Note: the PDK is modified. The flow below ran on ASAP7 with modified .lib files, in which the cells' delays, pin capacitances and power were randomly rescaled. The results are therefore not those of the original ASAP7. The other PDK files (.lef, .gds, wire RC) are unchanged.

--- src/rtl/bcd4binary_pkg.sv ---
//------------------------------------------------------------------------------
// Module   : bcd4binary_pkg
// Purpose  : Shared constants and digit helpers for the BCD -> binary converter
// Revision : 1.0 - initial release
//------------------------------------------------------------------------------
`default_nettype none

package bcd4binary_pkg;

    localparam int          c_VALUE_W = 14;
    localparam int          c_DIGIT_W = 4;
    localparam logic [3:0]  c_BLANK   = 4'hF;

    localparam logic [1:0]  c_S_IDLE  = 2'b00;
    localparam logic [1:0]  c_S_ACCUM = 2'b01;
    localparam logic [1:0]  c_S_DONE  = 2'b10;

    // Blank digits contribute nothing to the sum.
    function automatic logic [c_DIGIT_W-1:0] digit_value(input logic [c_DIGIT_W-1:0] d);
        return (d == c_BLANK) ? '0 : d;
    endfunction

    function automatic logic digit_invalid(input logic [c_DIGIT_W-1:0] d);
        return (d >= 4'hA) && (d <= 4'hE);
    endfunction

endpackage

`default_nettype wire

--- src/rtl/bcd4binary_mul10add.sv ---
//------------------------------------------------------------------------------
// Module   : bcd4binary_mul10add
// Purpose  : acc_out = acc_in * 10 + digit using shifts and adds, modulo 2^W
// Revision : 1.0 - initial release
//------------------------------------------------------------------------------
`default_nettype none

module bcd4binary_mul10add #(
    parameter int VALUE_W = 14
) (
    input  logic [VALUE_W-1:0] acc_in,
    input  logic [3:0]         digit,
    output logic [VALUE_W-1:0] acc_out
);

    logic [VALUE_W-1:0] w_x8;
    logic [VALUE_W-1:0] w_x2;
    logic [VALUE_W-1:0] w_dig;

    assign w_x8    = {acc_in[VALUE_W-4:0], 3'b000};
    assign w_x2    = {acc_in[VALUE_W-2:0], 1'b0};
    assign w_dig   = {{(VALUE_W-4){1'b0}}, digit};
    assign acc_out = w_x8 + w_x2 + w_dig;

endmodule

`default_nettype wire

--- src/rtl/bcd4binary.sv ---
//------------------------------------------------------------------------------
// Module   : bcd4binary
// Purpose  : Sequential 4-digit BCD -> 14-bit binary converter, MSD first,
//            one digit per cycle. Define BCD2BIN_ERR_EN to flag nibbles A..E.
// Revision : 1.0 - initial release
//------------------------------------------------------------------------------
`default_nettype none

module bcd4binary
    import bcd4binary_pkg::*;
(
    input  logic                 clk,
    input  logic                 rst,
    input  logic                 start,
    input  logic [3:0]           A,
    input  logic [3:0]           B,
    input  logic [3:0]           C,
    input  logic [3:0]           D,
    output logic                 ready,
    output logic                 valid,
    output logic [c_VALUE_W-1:0] value,
    output logic                 err
);

    logic [1:0]            r_state;
    logic [1:0]            r_dig_sel;
    logic [3:0][3:0]       r_shadow;
    logic [c_VALUE_W-1:0]  r_acc;

    logic [3:0]            w_digit;
    logic [c_VALUE_W-1:0]  w_acc_next;
    logic [c_VALUE_W-1:0]  w_result;
    logic                  w_accept;
    logic                  w_finish;

    assign w_accept = (r_state == c_S_IDLE) && start;
    assign w_finish = (r_state == c_S_ACCUM) && (r_dig_sel == 2'd0);
    assign w_digit  = digit_value(r_shadow[r_dig_sel]);

    bcd4binary_mul10add #(
        .VALUE_W (c_VALUE_W)
    ) u_mul10add (
        .acc_in  (r_acc),
        .digit   (w_digit),
        .acc_out (w_acc_next)
    );

`ifdef BCD2BIN_ERR_EN
    logic r_bad;
    logic w_in_bad;

    assign w_in_bad = digit_invalid(A) | digit_invalid(B) |
                      digit_invalid(C) | digit_invalid(D);
    assign w_result = r_bad ? '0 : w_acc_next;

    // err is sticky until the next accepted start.
    always_ff @(posedge clk) begin
        if (!rst) begin
            r_bad <= 1'b0;
            err   <= 1'b0;
        end else if (w_accept) begin
            r_bad <= w_in_bad;
            err   <= 1'b0;
        end else if (w_finish) begin
            err   <= r_bad;
        end
    end
`else
    assign w_result = w_acc_next;
    assign err      = 1'b0;
`endif

    always_ff @(posedge clk) begin
        if (!rst) begin
            r_state   <= c_S_IDLE;
            r_dig_sel <= 2'd3;
            r_shadow  <= '0;
            r_acc     <= '0;
            ready     <= 1'b1;
            valid     <= 1'b0;
            value     <= '0;
        end else begin
            case (r_state)
                c_S_IDLE: begin
                    valid <= 1'b0;
                    ready <= 1'b1;
                    if (start) begin
                        r_shadow  <= {D, C, B, A};
                        r_acc     <= '0;
                        r_dig_sel <= 2'd3;
                        ready     <= 1'b0;
                        r_state   <= c_S_ACCUM;
                    end
                end
                c_S_ACCUM: begin
                    r_acc <= w_acc_next;
                    if (r_dig_sel == 2'd0) begin
                        value   <= w_result;
                        valid   <= 1'b1;
                        r_state <= c_S_DONE;
                    end else begin
                        r_dig_sel <= r_dig_sel - 2'd1;
                    end
                end
                c_S_DONE: begin
                    valid   <= 1'b0;
                    ready   <= 1'b1;
                    r_state <= c_S_IDLE;
                end
                default: begin
                    valid   <= 1'b0;
                    ready   <= 1'b1;
                    r_state <= c_S_IDLE;
                end
            endcase
        end
    end

endmodule

`default_nettype wire
--- config.mk ---
export PLATFORM = asap7
export DESIGN_NAME = bcd4binary
export DESIGN_NICKNAME = d
export VERILOG_FILES = /design/src/rtl/bcd4binary_pkg.sv /design/src/rtl/bcd4binary_mul10add.sv /design/src/rtl/bcd4binary.sv
export SDC_FILE = /design/constraint.sdc
export NUM_CORES = 1
export LEC_CHECK = 0
export BUFFER_PORTS_ARGS = -buffer_cell BUFx4_ASAP7_75t_R
export CAP_MARGIN = 40
export CORE_UTILIZATION = 50
export CORNER = WC
export CTS_BUF_LIST = BUFx8_ASAP7_75t_R BUFx16f_ASAP7_75t_R
export DETAILED_ROUTE_END_ITERATION = 6
export PLACE_DENSITY_LB_ADDON = 0.05
export SLEW_MARGIN = 15
export SYNTH_ARGS = -nofsm -noshare
export SYNTH_HDL_FRONTEND = slang
export SYNTH_SLANG_ARGS = --single-unit
export TNS_END_PERCENT = 100
export WC_NLDM_LIB_FILES = /design/modified/asap7sc7p5t_AO_RVT_SS_nldm_211120.lib /design/modified/asap7sc7p5t_INVBUF_RVT_SS_nldm_220122.lib /design/modified/asap7sc7p5t_OA_RVT_SS_nldm_211120.lib /design/modified/asap7sc7p5t_SIMPLE_RVT_SS_nldm_211120.lib /design/modified/asap7sc7p5t_SEQ_RVT_SS_nldm_220123.lib
--- constraint.sdc ---
# times in ps, capacitances in fF
create_clock -name clk -period 1772 [get_ports clk]
set_input_delay 88.6 -clock clk [delete_from_list [all_inputs] [get_ports clk]]
set_output_delay 88.6 -clock clk [all_outputs]
set_load 1 [all_outputs]
--- asap7_excerpts/config.mk ---
# Excerpt of asap7/config.mk
# The design's config.mk overrides what is set with ?=.
export DONT_USE_CELLS          = *x1p*_ASAP7* *xp*_ASAP7*
export DONT_USE_CELLS          += SDF* ICG*
export IO_PLACER_H             ?= M4
export IO_PLACER_V             ?= M5
export MIN_ROUTING_LAYER       ?= M2
export MIN_CLK_ROUTING_LAYER   ?= M4
export MAX_ROUTING_LAYER       ?= M7
--- asap7_excerpts/tech.lef ---
# Excerpt of asap7/lef/asap7_tech_1x_201209.lef
LAYER M1
  TYPE ROUTING ;
  DIRECTION VERTICAL ;
  PITCH 0.036 ;
  WIDTH 0.018 ;
END M1
LAYER M2
  TYPE ROUTING ;
  DIRECTION HORIZONTAL ;
  WIDTH 0.018 ;
  PITCH 0.045 0.036 ;
END M2
LAYER M3
  TYPE ROUTING ;
  DIRECTION VERTICAL ;
  PITCH 0.036 ;
  WIDTH 0.018 ;
END M3
LAYER M4
  TYPE ROUTING ;
  DIRECTION HORIZONTAL ;
  PITCH 0.048 ;
  WIDTH 0.024 ;
END M4
LAYER M5
  TYPE ROUTING ;
  DIRECTION VERTICAL ;
  PITCH 0.048 ;
  WIDTH 0.024 ;
END M5
LAYER M6
  TYPE ROUTING ;
  DIRECTION HORIZONTAL ;
  PITCH 0.064 ;
  WIDTH 0.032 ;
END M6
LAYER M7
  TYPE ROUTING ;
  DIRECTION VERTICAL ;
  PITCH 0.064 ;
  WIDTH 0.032 ;
  TYPE ROUTING ;
  DIRECTION VERTICAL ;
END M7
# Excerpt of asap7/lef/asap7sc7p5t_28_R_1x_220121a.lef
SITE asap7sc7p5t
  CLASS CORE ;
  SIZE 0.054 BY 0.270 ;
END asap7sc7p5t
--- asap7_excerpts/setRC.tcl ---
# Excerpt of asap7/setRC.tcl
# Resistance in kohm and capacitance in fF, per um of wire. Final timing uses extracted values instead.
set_layer_rc -layer M2 -resistance 4.62311E-02 -capacitance 1.84542E-01
set_layer_rc -layer M3 -resistance 3.63251E-02 -capacitance 1.53955E-01
set_layer_rc -layer M4 -resistance 2.03083E-02 -capacitance 1.89434E-01
set_layer_rc -layer M5 -resistance 1.93005E-02 -capacitance 1.71593E-01
set_layer_rc -layer M6 -resistance 1.18619E-02 -capacitance 1.76146E-01
set_layer_rc -layer M7 -resistance 1.25311E-02 -capacitance 1.47030E-01
set_wire_rc -signal -resistance 3.23151E-02 -capacitance 1.73323E-01
set_wire_rc -clock -resistance 5.13971E-02 -capacitance 1.44549E-01
--- asap7_excerpts/modified/cells.lib ---
/* modified .lib (not the original values) */
/* Excerpt of the modified library that the flow read. Cells: for some kinds of gate, the type with
   the most instances after synthesis. It also covers part of the worst setup path after synthesis.
   Some of that path's arcs have their delay table, with only the index points near the path's slews
   and loads. Of an arc's conditions, only those that set its delay on the path are kept. The other
   tables are samples, cut to their first index points. Units and nominal conditions, the same in
   each file, are given once. Everything else is left out. */
/* /design/modified/asap7sc7p5t_AO_RVT_SS_nldm_211120.lib (modified) */
library (asap7sc7p5t_AO_RVT_SS_nldm_211120) {
  delay_model : table_lookup;
  capacitive_load_unit (1,ff);
  leakage_power_unit : "1pW";
  time_unit : "1ps";
  voltage_unit : "1V";
  input_threshold_pct_fall : 50;
  input_threshold_pct_rise : 50;
  nom_voltage : 0.63;
  output_threshold_pct_fall : 50;
  output_threshold_pct_rise : 50;
  slew_lower_threshold_pct_fall : 10;
  slew_lower_threshold_pct_rise : 10;
  slew_upper_threshold_pct_fall : 90;
  slew_upper_threshold_pct_rise : 90;
  lu_table_template (delay_template_7x7_x1) {
    variable_1 : input_net_transition;
    variable_2 : total_output_net_capacitance;
  }
  cell (AO21x1_ASAP7_75t_R) {
    area : 0.08748;
    leakage_power () {
      value : 2409.31;
    }
    pin (Y) {
      direction : output;
      function : "(A1 * A2) + (B)";
      timing () {
        related_pin : "A2";
        timing_sense : positive_unate;
        timing_type : combinational;
        cell_fall (delay_template_7x7_x1) {
          index_1 ("20, 40");
          index_2 ("0.72, 1.44");
          values ( \
            "64.0947, 73.0615", \
            "75.3663, 84.2143" \
          );
        }
      }
    }
    pin (A1) {
      direction : input;
      capacitance : 0.40646;
      rise_capacitance : 0.40646;
      fall_capacitance : 0.400577;
    }
    pin (A2) {
      direction : input;
      capacitance : 0.417319;
      rise_capacitance : 0.417131;
      fall_capacitance : 0.417319;
    }
    pin (B) {
      direction : input;
      capacitance : 0.418021;
      rise_capacitance : 0.415019;
      fall_capacitance : 0.418021;
    }
  }
}
/* /design/modified/asap7sc7p5t_INVBUF_RVT_SS_nldm_220122.lib (modified) */
library (asap7sc7p5t_INVBUF_RVT_SS_nldm_211120) {
  lu_table_template (delay_template_7x7_x1) {
    variable_1 : input_net_transition;
    variable_2 : total_output_net_capacitance;
  }
  power_lut_template (power_template_7x7_x1) {
    variable_1 : input_transition_time;
    variable_2 : total_output_net_capacitance;
  }
  cell (BUFx2_ASAP7_75t_R) {
    area : 0.0729;
    leakage_power () {
      value : 1697.31;
    }
    pin (Y) {
      direction : output;
      function : "A";
      internal_power () {
        related_pin : "A";
        rise_power (power_template_7x7_x1) {
          index_1 ("5, 10");
          index_2 ("1.44, 2.88");
          values ( \
            "0.136934, 0.143171", \
            "0.135041, 0.141069" \
          );
        }
      }
    }
    pin (A) {
      direction : input;
      capacitance : 0.501435;
      rise_capacitance : 0.501435;
      fall_capacitance : 0.501311;
    }
  }
  cell (BUFx6f_ASAP7_75t_R) {
    area : 0.1458;
    pin (Y) {
      direction : output;
      function : "A";
      timing () {
        related_pin : "A";
        timing_sense : positive_unate;
        timing_type : combinational;
        cell_fall (delay_template_7x7_x1) {
          index_1 ("80, 160");
          index_2 ("2.88, 5.76, 11.52");
          values ( \
            "92.0996, 99.4634, 111.425", \
            "118.965, 127.101, 139.894" \
          );
        }
      }
    }
    pin (A) {
      direction : input;
      capacitance : 1.10805;
      rise_capacitance : 1.10805;
      fall_capacitance : 1.10684;
    }
  }
  cell (INVx1_ASAP7_75t_R) {
    area : 0.04374;
    leakage_power () {
      value : 1081.95;
    }
    pin (Y) {
      direction : output;
      function : "!A";
      timing () {
        related_pin : "A";
        timing_sense : negative_unate;
        timing_type : combinational;
        cell_rise (delay_template_7x7_x1) {
          index_1 ("40, 80, 160, 320");
          index_2 ("0.72, 1.44, 2.88");
          values ( \
            "28.2348, 37.5567, 51.6681", \
            "37.4219, 50.4021, 69.8936", \
            "49.0143, 67.0054, 94.2404", \
            "63.73, 88.4848, 125.45" \
          );
        }
      }
    }
    pin (A) {
      direction : input;
      capacitance : 0.561403;
      rise_capacitance : 0.561403;
      fall_capacitance : 0.560769;
    }
  }
}
/* /design/modified/asap7sc7p5t_OA_RVT_SS_nldm_211120.lib (modified) */
library (asap7sc7p5t_OA_RVT_SS_nldm_211120) {
  lu_table_template (delay_template_7x7_x1) {
    variable_1 : input_net_transition;
    variable_2 : total_output_net_capacitance;
  }
  power_lut_template (power_template_7x7_x1) {
    variable_1 : input_transition_time;
    variable_2 : total_output_net_capacitance;
  }
  cell (OA211x2_ASAP7_75t_R) {
    area : 0.11664;
    leakage_power () {
      value : 4354.76;
    }
    pin (Y) {
      direction : output;
      function : "(A1 * B * C) + (A2 * B * C)";
      internal_power () {
        related_pin : "C";
        when : "(!A1 * A2 * B)";
        rise_power (power_template_7x7_x1) {
          index_1 ("5, 10");
          index_2 ("1.44, 2.88, 5.76");
          values ( \
            "0.165835, 0.17018, 0.176359", \
            "0.165055, 0.169413, 0.17565" \
          );
        }
      }
    }
    pin (A1) {
      direction : input;
      capacitance : 0.362014;
      rise_capacitance : 0.360043;
      fall_capacitance : 0.362014;
    }
    pin (A2) {
      direction : input;
      capacitance : 0.385122;
      rise_capacitance : 0.385122;
      fall_capacitance : 0.384762;
    }
    pin (B) {
      direction : input;
      capacitance : 0.291954;
      rise_capacitance : 0.291954;
      fall_capacitance : 0.287948;
    }
    pin (C) {
      direction : input;
      capacitance : 0.300125;
      rise_capacitance : 0.300125;
      fall_capacitance : 0.294615;
    }
  }
  cell (OA222x2_ASAP7_75t_R) {
    area : 0.17496;
    pin (Y) {
      direction : output;
      function : "(A1 * B1 * C1) + (A1 * B1 * C2) + (A1 * B2 * C1) + (A1 * B2 * C2) + (A2 * B1 * C1) + (A2 * B1 * C2) + (A2 * B2 * C1) + (A2 * B2 * C2)";
      timing () {
        related_pin : "A2";
        timing_sense : positive_unate;
        timing_type : combinational;
        when : "(!A1 * !B1 * B2 * !C1 * C2)";
        cell_rise (delay_template_7x7_x1) {
          index_1 ("20, 40");
          index_2 ("1.44, 2.88");
          values ( \
            "73.3412, 83.3522", \
            "82.4074, 92.5235" \
          );
        }
      }
    }
    pin (A1) {
      direction : input;
      capacitance : 0.438158;
      rise_capacitance : 0.437738;
      fall_capacitance : 0.438158;
    }
    pin (A2) {
      direction : input;
      capacitance : 0.402887;
      rise_capacitance : 0.399965;
      fall_capacitance : 0.402887;
    }
    pin (B1) {
      direction : input;
      capacitance : 0.402373;
      rise_capacitance : 0.402373;
      fall_capacitance : 0.398693;
    }
    pin (B2) {
      direction : input;
      capacitance : 0.367716;
      rise_capacitance : 0.367716;
      fall_capacitance : 0.36718;
    }
    pin (C1) {
      direction : input;
      capacitance : 0.405141;
      rise_capacitance : 0.405141;
      fall_capacitance : 0.400684;
    }
    pin (C2) {
      direction : input;
      capacitance : 0.381078;
      rise_capacitance : 0.381078;
      fall_capacitance : 0.379848;
    }
  }
}
/* /design/modified/asap7sc7p5t_SIMPLE_RVT_SS_nldm_211120.lib (modified) */
library (asap7sc7p5t_SIMPLE_RVT_SS_nldm_211120) {
  lu_table_template (delay_template_7x7_x1) {
    variable_1 : input_net_transition;
    variable_2 : total_output_net_capacitance;
  }
  cell (AND2x2_ASAP7_75t_R) {
    area : 0.08748;
    pin (Y) {
      direction : output;
      function : "(A * B)";
      timing () {
        related_pin : "A";
        timing_sense : positive_unate;
        timing_type : combinational;
        cell_fall (delay_template_7x7_x1) {
          index_1 ("20, 40, 80");
          index_2 ("1.44, 2.88, 5.76");
          values ( \
            "56.8927, 64.6378, 77.7088", \
            "68.9676, 76.6837, 89.806", \
            "88.7375, 96.8363, 110.235" \
          );
        }
      }
    }
    pin (A) {
      direction : input;
      capacitance : 0.313247;
      rise_capacitance : 0.313247;
      fall_capacitance : 0.306008;
    }
    pin (B) {
      direction : input;
      capacitance : 0.343272;
      rise_capacitance : 0.342922;
      fall_capacitance : 0.343272;
    }
  }
  cell (AND3x1_ASAP7_75t_R) {
    area : 0.08748;
    leakage_power () {
      value : 2005.37;
    }
    pin (Y) {
      direction : output;
      function : "(A * B * C)";
    }
    pin (A) {
      direction : input;
      capacitance : 0.384068;
      rise_capacitance : 0.382932;
      fall_capacitance : 0.384068;
    }
    pin (B) {
      direction : input;
      capacitance : 0.357793;
      rise_capacitance : 0.357793;
      fall_capacitance : 0.351389;
    }
    pin (C) {
      direction : input;
      capacitance : 0.35724;
      rise_capacitance : 0.35724;
      fall_capacitance : 0.349598;
    }
  }
  cell (FAx1_ASAP7_75t_R) {
    area : 0.20412;
    leakage_power () {
      value : 4196.14;
    }
    pin (CON) {
      direction : output;
      function : "(!A * !B) + (!A * !CI) + (!B * !CI)";
    }
    pin (SN) {
      direction : output;
      function : "(A * B * !CI) + (A * !B * CI) + (!A * B * CI) + (!A * !B * !CI)";
      timing () {
        related_pin : "CON";
        timing_sense : negative_unate;
        timing_type : combinational_fall;
        when : "(A * B * !CI)";
        cell_fall (delay_template_7x7_x1) {
          index_1 ("160, 320");
          index_2 ("0.72, 1.44, 2.88");
          values ( \
            "71.2199, 91.2117, 121.986", \
            "94.7695, 122.253, 165.423" \
          );
        }
      }
    }
    pin (A) {
      direction : input;
      capacitance : 1.53009;
      rise_capacitance : 1.53009;
      fall_capacitance : 1.52709;
    }
    pin (B) {
      direction : input;
      capacitance : 1.67419;
      rise_capacitance : 1.67326;
      fall_capacitance : 1.67419;
    }
    pin (CI) {
      direction : input;
      capacitance : 1.27045;
      rise_capacitance : 1.26626;
      fall_capacitance : 1.27045;
    }
  }
  cell (NAND2x1_ASAP7_75t_R) {
    area : 0.08748;
    leakage_power () {
      value : 1897.01;
    }
    pin (Y) {
      direction : output;
      function : "(!A) + (!B)";
      timing () {
        related_pin : "B";
        timing_sense : negative_unate;
        timing_type : combinational;
        cell_rise (delay_template_7x7_x1) {
          index_1 ("40, 80");
          index_2 ("0.72, 1.44");
          values ( \
            "28.6508, 36.4407", \
            "38.1586, 48.7471" \
          );
        }
      }
    }
    pin (A) {
      direction : input;
      capacitance : 0.693674;
      rise_capacitance : 0.693674;
      fall_capacitance : 0.669315;
    }
    pin (B) {
      direction : input;
      capacitance : 0.693333;
      rise_capacitance : 0.693264;
      fall_capacitance : 0.693333;
    }
  }
  cell (NOR2x1_ASAP7_75t_R) {
    area : 0.08748;
    leakage_power () {
      value : 1393.11;
    }
    pin (Y) {
      direction : output;
      function : "(!A * !B)";
      timing () {
        related_pin : "A";
        timing_sense : negative_unate;
        timing_type : combinational;
        cell_rise (delay_template_7x7_x1) {
          index_1 ("5, 10, 20");
          index_2 ("0.72, 1.44");
          values ( \
            "24.8216, 33.0987", \
            "27.7267, 36.0653", \
            "32.7559, 41.1568" \
          );
        }
      }
    }
    pin (A) {
      direction : input;
      capacitance : 0.761566;
      rise_capacitance : 0.739605;
      fall_capacitance : 0.761566;
    }
    pin (B) {
      direction : input;
      capacitance : 0.77408;
      rise_capacitance : 0.77408;
      fall_capacitance : 0.772684;
    }
  }
  cell (OR2x2_ASAP7_75t_R) {
    area : 0.08748;
    leakage_power () {
      value : 3318.5;
    }
    pin (Y) {
      direction : output;
      function : "(A) + (B)";
      timing () {
        related_pin : "A";
        timing_sense : positive_unate;
        timing_type : combinational;
        cell_fall (delay_template_7x7_x1) {
          index_1 ("40, 80, 160");
          index_2 ("1.44, 2.88, 5.76");
          values ( \
            "65.5394, 73.2415, 86.0602", \
            "77.1139, 85.2382, 98.2733", \
            "92.3887, 100.884, 114.737" \
          );
        }
      }
    }
    pin (A) {
      direction : input;
      capacitance : 0.350045;
      rise_capacitance : 0.343836;
      fall_capacitance : 0.350045;
    }
    pin (B) {
      direction : input;
      capacitance : 0.360248;
      rise_capacitance : 0.360248;
      fall_capacitance : 0.359503;
    }
  }
  cell (TIELOx1_ASAP7_75t_R) {
    area : 0.04374;
    leakage_power () {
      value : 2.44897;
    }
    pin (L) {
      direction : output;
      function : "0";
    }
  }
  cell (XNOR2x2_ASAP7_75t_R) {
    area : 0.16038;
    leakage_power () {
      value : 4099.95;
    }
    pin (Y) {
      direction : output;
      function : "(A * B) + (!A * !B)";
      timing () {
        related_pin : "A";
        timing_sense : negative_unate;
        timing_type : combinational;
        when : "!B";
        cell_rise (delay_template_7x7_x1) {
          index_1 ("20, 40");
          index_2 ("1.44, 2.88");
          values ( \
            "69.6246, 77.3404", \
            "76.3139, 84.0252" \
          );
        }
      }
    }
    pin (A) {
      direction : input;
      capacitance : 0.920235;
      rise_capacitance : 0.919405;
      fall_capacitance : 0.920235;
    }
    pin (B) {
      direction : input;
      capacitance : 0.875967;
      rise_capacitance : 0.875967;
      fall_capacitance : 0.789121;
    }
  }
}
/* /design/modified/asap7sc7p5t_SEQ_RVT_SS_nldm_220123.lib (modified) */
library (asap7sc7p5t_SEQ_RVT_SS_nldm_220123) {
  lu_table_template (delay_template_7x7) {
    variable_1 : input_net_transition;
    variable_2 : total_output_net_capacitance;
  }
  power_lut_template (passive_power_template_7x1) {
    variable_1 : input_transition_time;
  }
  cell (DFFHQNx1_ASAP7_75t_R) {
    area : 0.2916;
    leakage_power () {
      value : 3179.72;
    }
    pin (QN) {
      direction : output;
      function : "IQN";
      timing () {
        related_pin : "CLK";
        timing_sense : non_unate;
        timing_type : rising_edge;
        cell_fall (delay_template_7x7) {
          index_1 ("5, 10, 20");
          index_2 ("2.88, 5.76");
          values ( \
            "177.046, 214.363", \
            "180.616, 217.944", \
            "187.69, 225.033" \
          );
        }
      }
    }
    pin (CLK) {
      direction : input;
      capacitance : 0.330512;
      rise_capacitance : 0.33046;
      fall_capacitance : 0.330512;
      internal_power () {
        when : "(!D * !QN)";
        fall_power (passive_power_template_7x1) {
          index_1 ("5, 10, 20");
          values ( \
            "0.631823, 0.628879, 0.623143" \
          );
        }
      }
    }
    pin (D) {
      direction : input;
      capacitance : 0.388297;
      rise_capacitance : 0.388297;
      fall_capacitance : 0.383806;
    }
    ff (IQN,IQNN) {
      clocked_on : "CLK";
      next_state : "!D";
    }
  }
}
(results with the modified .lib)
# Use of the excerpt's cells after synthesis
[synth_cell_usage]
columns = ["lib_cell", "n", "total_area_um2"]
rows = [
  ["BUFx2", 56, 4.082],
  ["DFFHQNx1", 49, 14.288],
  ["INVx1", 44, 1.925],
  ["NAND2x1", 35, 3.062],
  ["OA211x2", 28, 3.266],
  ["AO21x1", 28, 2.449],
  ["XNOR2x2", 20, 3.208],
  ["OR2x2", 16, 1.400],
  ["AND3x1", 14, 1.225],
  ["AND2x2", 13, 1.137],
  ["NOR2x1", 12, 1.050],
  ["FAx1", 4, 0.816],
  ["BUFx6f", 2, 0.292],
  ["OA222x2", 1, 0.175],
  ["TIELOx1", 1, 0.044],
  ["other types (27)", 87, 11.591],
  ["total", 410, 50.009],
]

# Slew, load and delay along the worst setup path after synthesis
# OpenSTA, ideal clock, no wires.
[synth_launch]
path_kind = "register -> register"
launch_clk_at_ps = 0.0
[synth_path_arcs]
columns = ["lib_cell", "arc", "edges", "in_slew_ps", "load_cap_fF", "cell_delay_ps", "t_out_ps"]
rows = [
  ["DFFHQNx1", "CLK->QN", "rise->fall", 0.0, 4.94, 200.2, 200.2],
  ["BUFx6f", "A->Y", "fall->fall", 145.1, 4.45, 118.3, 318.5],
  ["NAND2x1", "B->Y", "fall->rise", 42.3, 0.29, 24.5, 343.0],
  ["OA211x2", "B->Y", "rise->rise", 39.2, 1.27, 66.9, 409.8],
  ["OA222x2", "A2->Y", "rise->rise", 30.5, 2.36, 84.5, 494.4],
  ["NAND2x1", "B->Y", "rise->fall", 46.4, 2.07, 34.0, 528.4],
  ["OA21x2", "B->Y", "fall->fall", 39.2, 0.50, 48.4, 576.8],
  ["BUFx2", "A->Y", "fall->fall", 19.0, 1.27, 64.4, 641.2],
  ["FAx1", "CI->CON", "fall->rise", 28.5, 2.73, 102.2, 743.4],
  ["FAx1", "CON->SN", "rise->fall", 186.4, 1.33, 93.2, 836.6],
  ["INVx1", "A->Y", "fall->rise", 113.7, 1.96, 65.6, 902.2],
  ["FAx1", "CI->CON", "rise->fall", 80.8, 2.07, 95.8, 998.0],
  ["OR2x2", "A->Y", "fall->fall", 114.7, 0.82, 80.2, 1078.2],
  ["AO21x1", "A2->Y", "fall->fall", 28.1, 0.40, 64.7, 1142.9],
  ["AO21x1", "A1->Y", "fall->fall", 26.6, 0.76, 70.9, 1213.8],
  ["AO21x1", "A2->Y", "fall->fall", 31.5, 1.06, 74.7, 1288.5],
  ["AND2x2", "A->Y", "fall->fall", 36.7, 1.32, 66.4, 1354.9],
  ["XNOR2x2", "A->Y", "fall->rise", 24.8, 0.71, 67.3, 1422.2],
  ["AND4x2", "D->Y", "rise->rise", 21.9, 0.43, 82.3, 1504.5],
  ["OA21x2", "A2->Y", "rise->rise", 32.1, 0.50, 49.0, 1553.5],
  ["BUFx2", "A->Y", "rise->rise", 20.1, 0.39, 52.4, 1606.0],
]
[synth_path_end]
arrival_ps = 1606.0
required_ps = 1713.4
setup_slack_ps = 107.4

(results with the modified .lib)
==> run metrics <==
status=completed; Layout area overhead=5.628%; flops & latches, synth=49; H-tree Lvls=2; first-pass GRT wire length=1503 um; final hold viol count=0; critical path endpoint category=flip-flop; Syn Inst Count=around 400; RD Place Congestion=0.5457; Synthesized Nets=433; vias per cell=6.922; CTS Hold Bufs=0; # DRC=0; TritonCTS clock tree=done; maximum vdd ir drop=about 0.4 mV; clk buf depth=2; Leak=956.8 nW; nets=about 430; Post-Layout Cell Count=477; most common cell in the netlist=BUFx2; final wirelength=896 um; sequential-to-total area share from yosys stat=0.2857; Cell variety after synth=42; global route overflow=0; row count=36; Placed Area=51.28 um^2; total number of vias=3,302; syn avg cell area=~0.12 um^2; CTS sink cnt=49; fraction of layout cells with a size suffix above 1=0.4198; relative slew slack=0.2693; Max Cap Violations=0; GRT Util Overall=0.07820; final setup TNS=0 ps; core area=between 90 and 100 um^2; WL/cell=1.878 um; Die ar.=between 100 and 150 um^2; 1st-iter DRT viols=58; async set-reset flop share out of synthesis=0; synth top area cells=DFFHQNx1, BUFx2, OA211x2; vias in the first global route=3,178; PostCTS Resize Cnt=0; placed cells=~460; RSZ-0062 raised after global routing=false; Die Span Y=12 um; post-route design area=52.82 um^2; reg2reg end=value[12]; top post-synthesis cells by count=BUFx2, DFFHQNx1, INVx1; CP Max Fanout=9; Initial Util=0.5178; Routed Antenna Nets=0; post-route clock period utilization=0.9530; fmax=0.5921 GHz; hold_ws=23.44 ps; power per cell area=1208 nW/um^2; Hold WC Path Type=input pin to flip-flop; clock insertion delay at the later pin of the skew report=151 ps; Die W=12 um; clock skew=8.067 ps; antenna cell count=0; worst-margin pin slew=233.8 ps; Synth area leader=DFFHQNx1; internal reg-to-reg setup slack=83 ps; crit path kind=flip-flop to flip-flop; CP Launch Type=flip-flop; largest net degree at the start of global routing=44; minimum clock period=approximately 1700 ps; r2r startpoint=r_dig_sel[0]; WP data required=1886 ps; first-pass iteration count of the detailed router=4; Yosys top cell area share=0.2857; CP arrival=1803 ps; TritonCTS Buffers=5; IO Port Bufs=34; dominant synthesized flop cell=DFFHQNx1; YS warnings=1; Post-Syn Area=approximately 50 um^2; final setup violation count=0; worst setup path startpoint=r_dig_sel[0]; worst setup path endpoint=value[12]; Detail Placement HPWL=664.4 um; reg2reg path depth=16; fin util=0.5470; boundary pin count=36; final slew viol count=0; Reg clk slew, reported paths=50 ps; Root Driver=BUFx8
-- cell usage in the layout (no fill, tap or decap), drive strengths merged, types with 9 or more instances in the layout --
cell / count
NAND2: 35
AO21: 28
OA211: 28
XNOR2: 21
INV: 47
DFFHQN: 49
NOR2: 12
BUF: 54
OR2: 16
OR3: 15
OA21: 10
AO32: 9
AND3: 14
AND2: 13
-- per-layer routing --
metal	share of wire	wire length (um)	track usage	vias up
M1	-	-	-	1334
M2	0.43	388	0.1902	1800
M3	0.46	415	0.1478	143
M4	0.080	72	0.02362	25
M5	0.022	20	0.02048	0
M6	0	0	0	0
M7	0	0	0	-
-- state kept, by name (all words and copies together) (netlist names) --
register   cells
r_acc         13
r_shadow      16
valid          1
ready          1
r_state        2
value         14
r_dig_sel      2
-- report_power, final --
part	leakage [nW]	switching (mW)	internal, mW
registers	132	0.000772	0.0377
logic	806	0.00398	0.00502
clock network	18.6	0.00743	0.00801
-- layout make-up --
cell class              instances  area (um^2)
flip-flops and latches         49        14.29
clock buffers                   5       0.8748
clock inverters                 2       0.1604
well taps                      72        2.100
inverters                      45        1.983
fillers                       513        43.75
repair buffers                 49        4.564
multi-input cells             254        28.81
tie cells                       1      0.04374
-- kinds of logic (layout without fill, tap and decap cells) --
group / count (synthesis) / count (layout) / synth area share
buffers and inverters: 106 / 101 / 0.1373
xor gates and xnor gates: 26 / 26 / 0.08367
and+or+nand+nor: 116 / 116 / 0.2117
adders and majority gates: 6 / 6 / 0.02157
other: 1 / 1 / 0.0008746
AOI/OAI and AO/OA: 106 / 106 / 0.2592
DFF: 49 / 49 / 0.2857
-- critical path, cell delays in order, from the launching register on --
cell	delay, ps
DFFHQNx1	235
INVx1	105
OA211x2	138
OA222x2	90
NAND2x1	46
OA21x2	63
FAx1	183
INVx1	75
FAx1	126
OR2x2	100
AO21x1	60
AO21x1	65
AO21x1	81
AO21x1	66
AO21x1	85
AND4x1	90
OR3x1	40
-- stage by stage --
step	worst slack (ps)	power [mW]
global placement	131.4	0.04964
CTS	75.02	0.06383
floorplan	107.4	0.04916
finish	83.20	0.06383
global route	0.5387	0.06559
detailed placement	84.05	0.04965
-- how the worst min path moves through the flow --
stage | startpoint | end | depth (start not counted)
2_1_floorplan | rst | r_state[0] | 2
3_3_place_gp | valid | valid | 2
3_5_place_dp | valid | valid | 2
4_1_cts | B[3] | r_shadow[7] | 2
5_1_grt | A[3] | r_shadow[3] | 2
6_report | B[3] | r_shadow[7] | 2
-- what timing repair did --
action	CTS	global route
setup buffers	0	3
setup endpoints to repair	0	2
endpoints found under the hold margin	0	0
No activity file was read; power rests on OpenSTA's default activity.
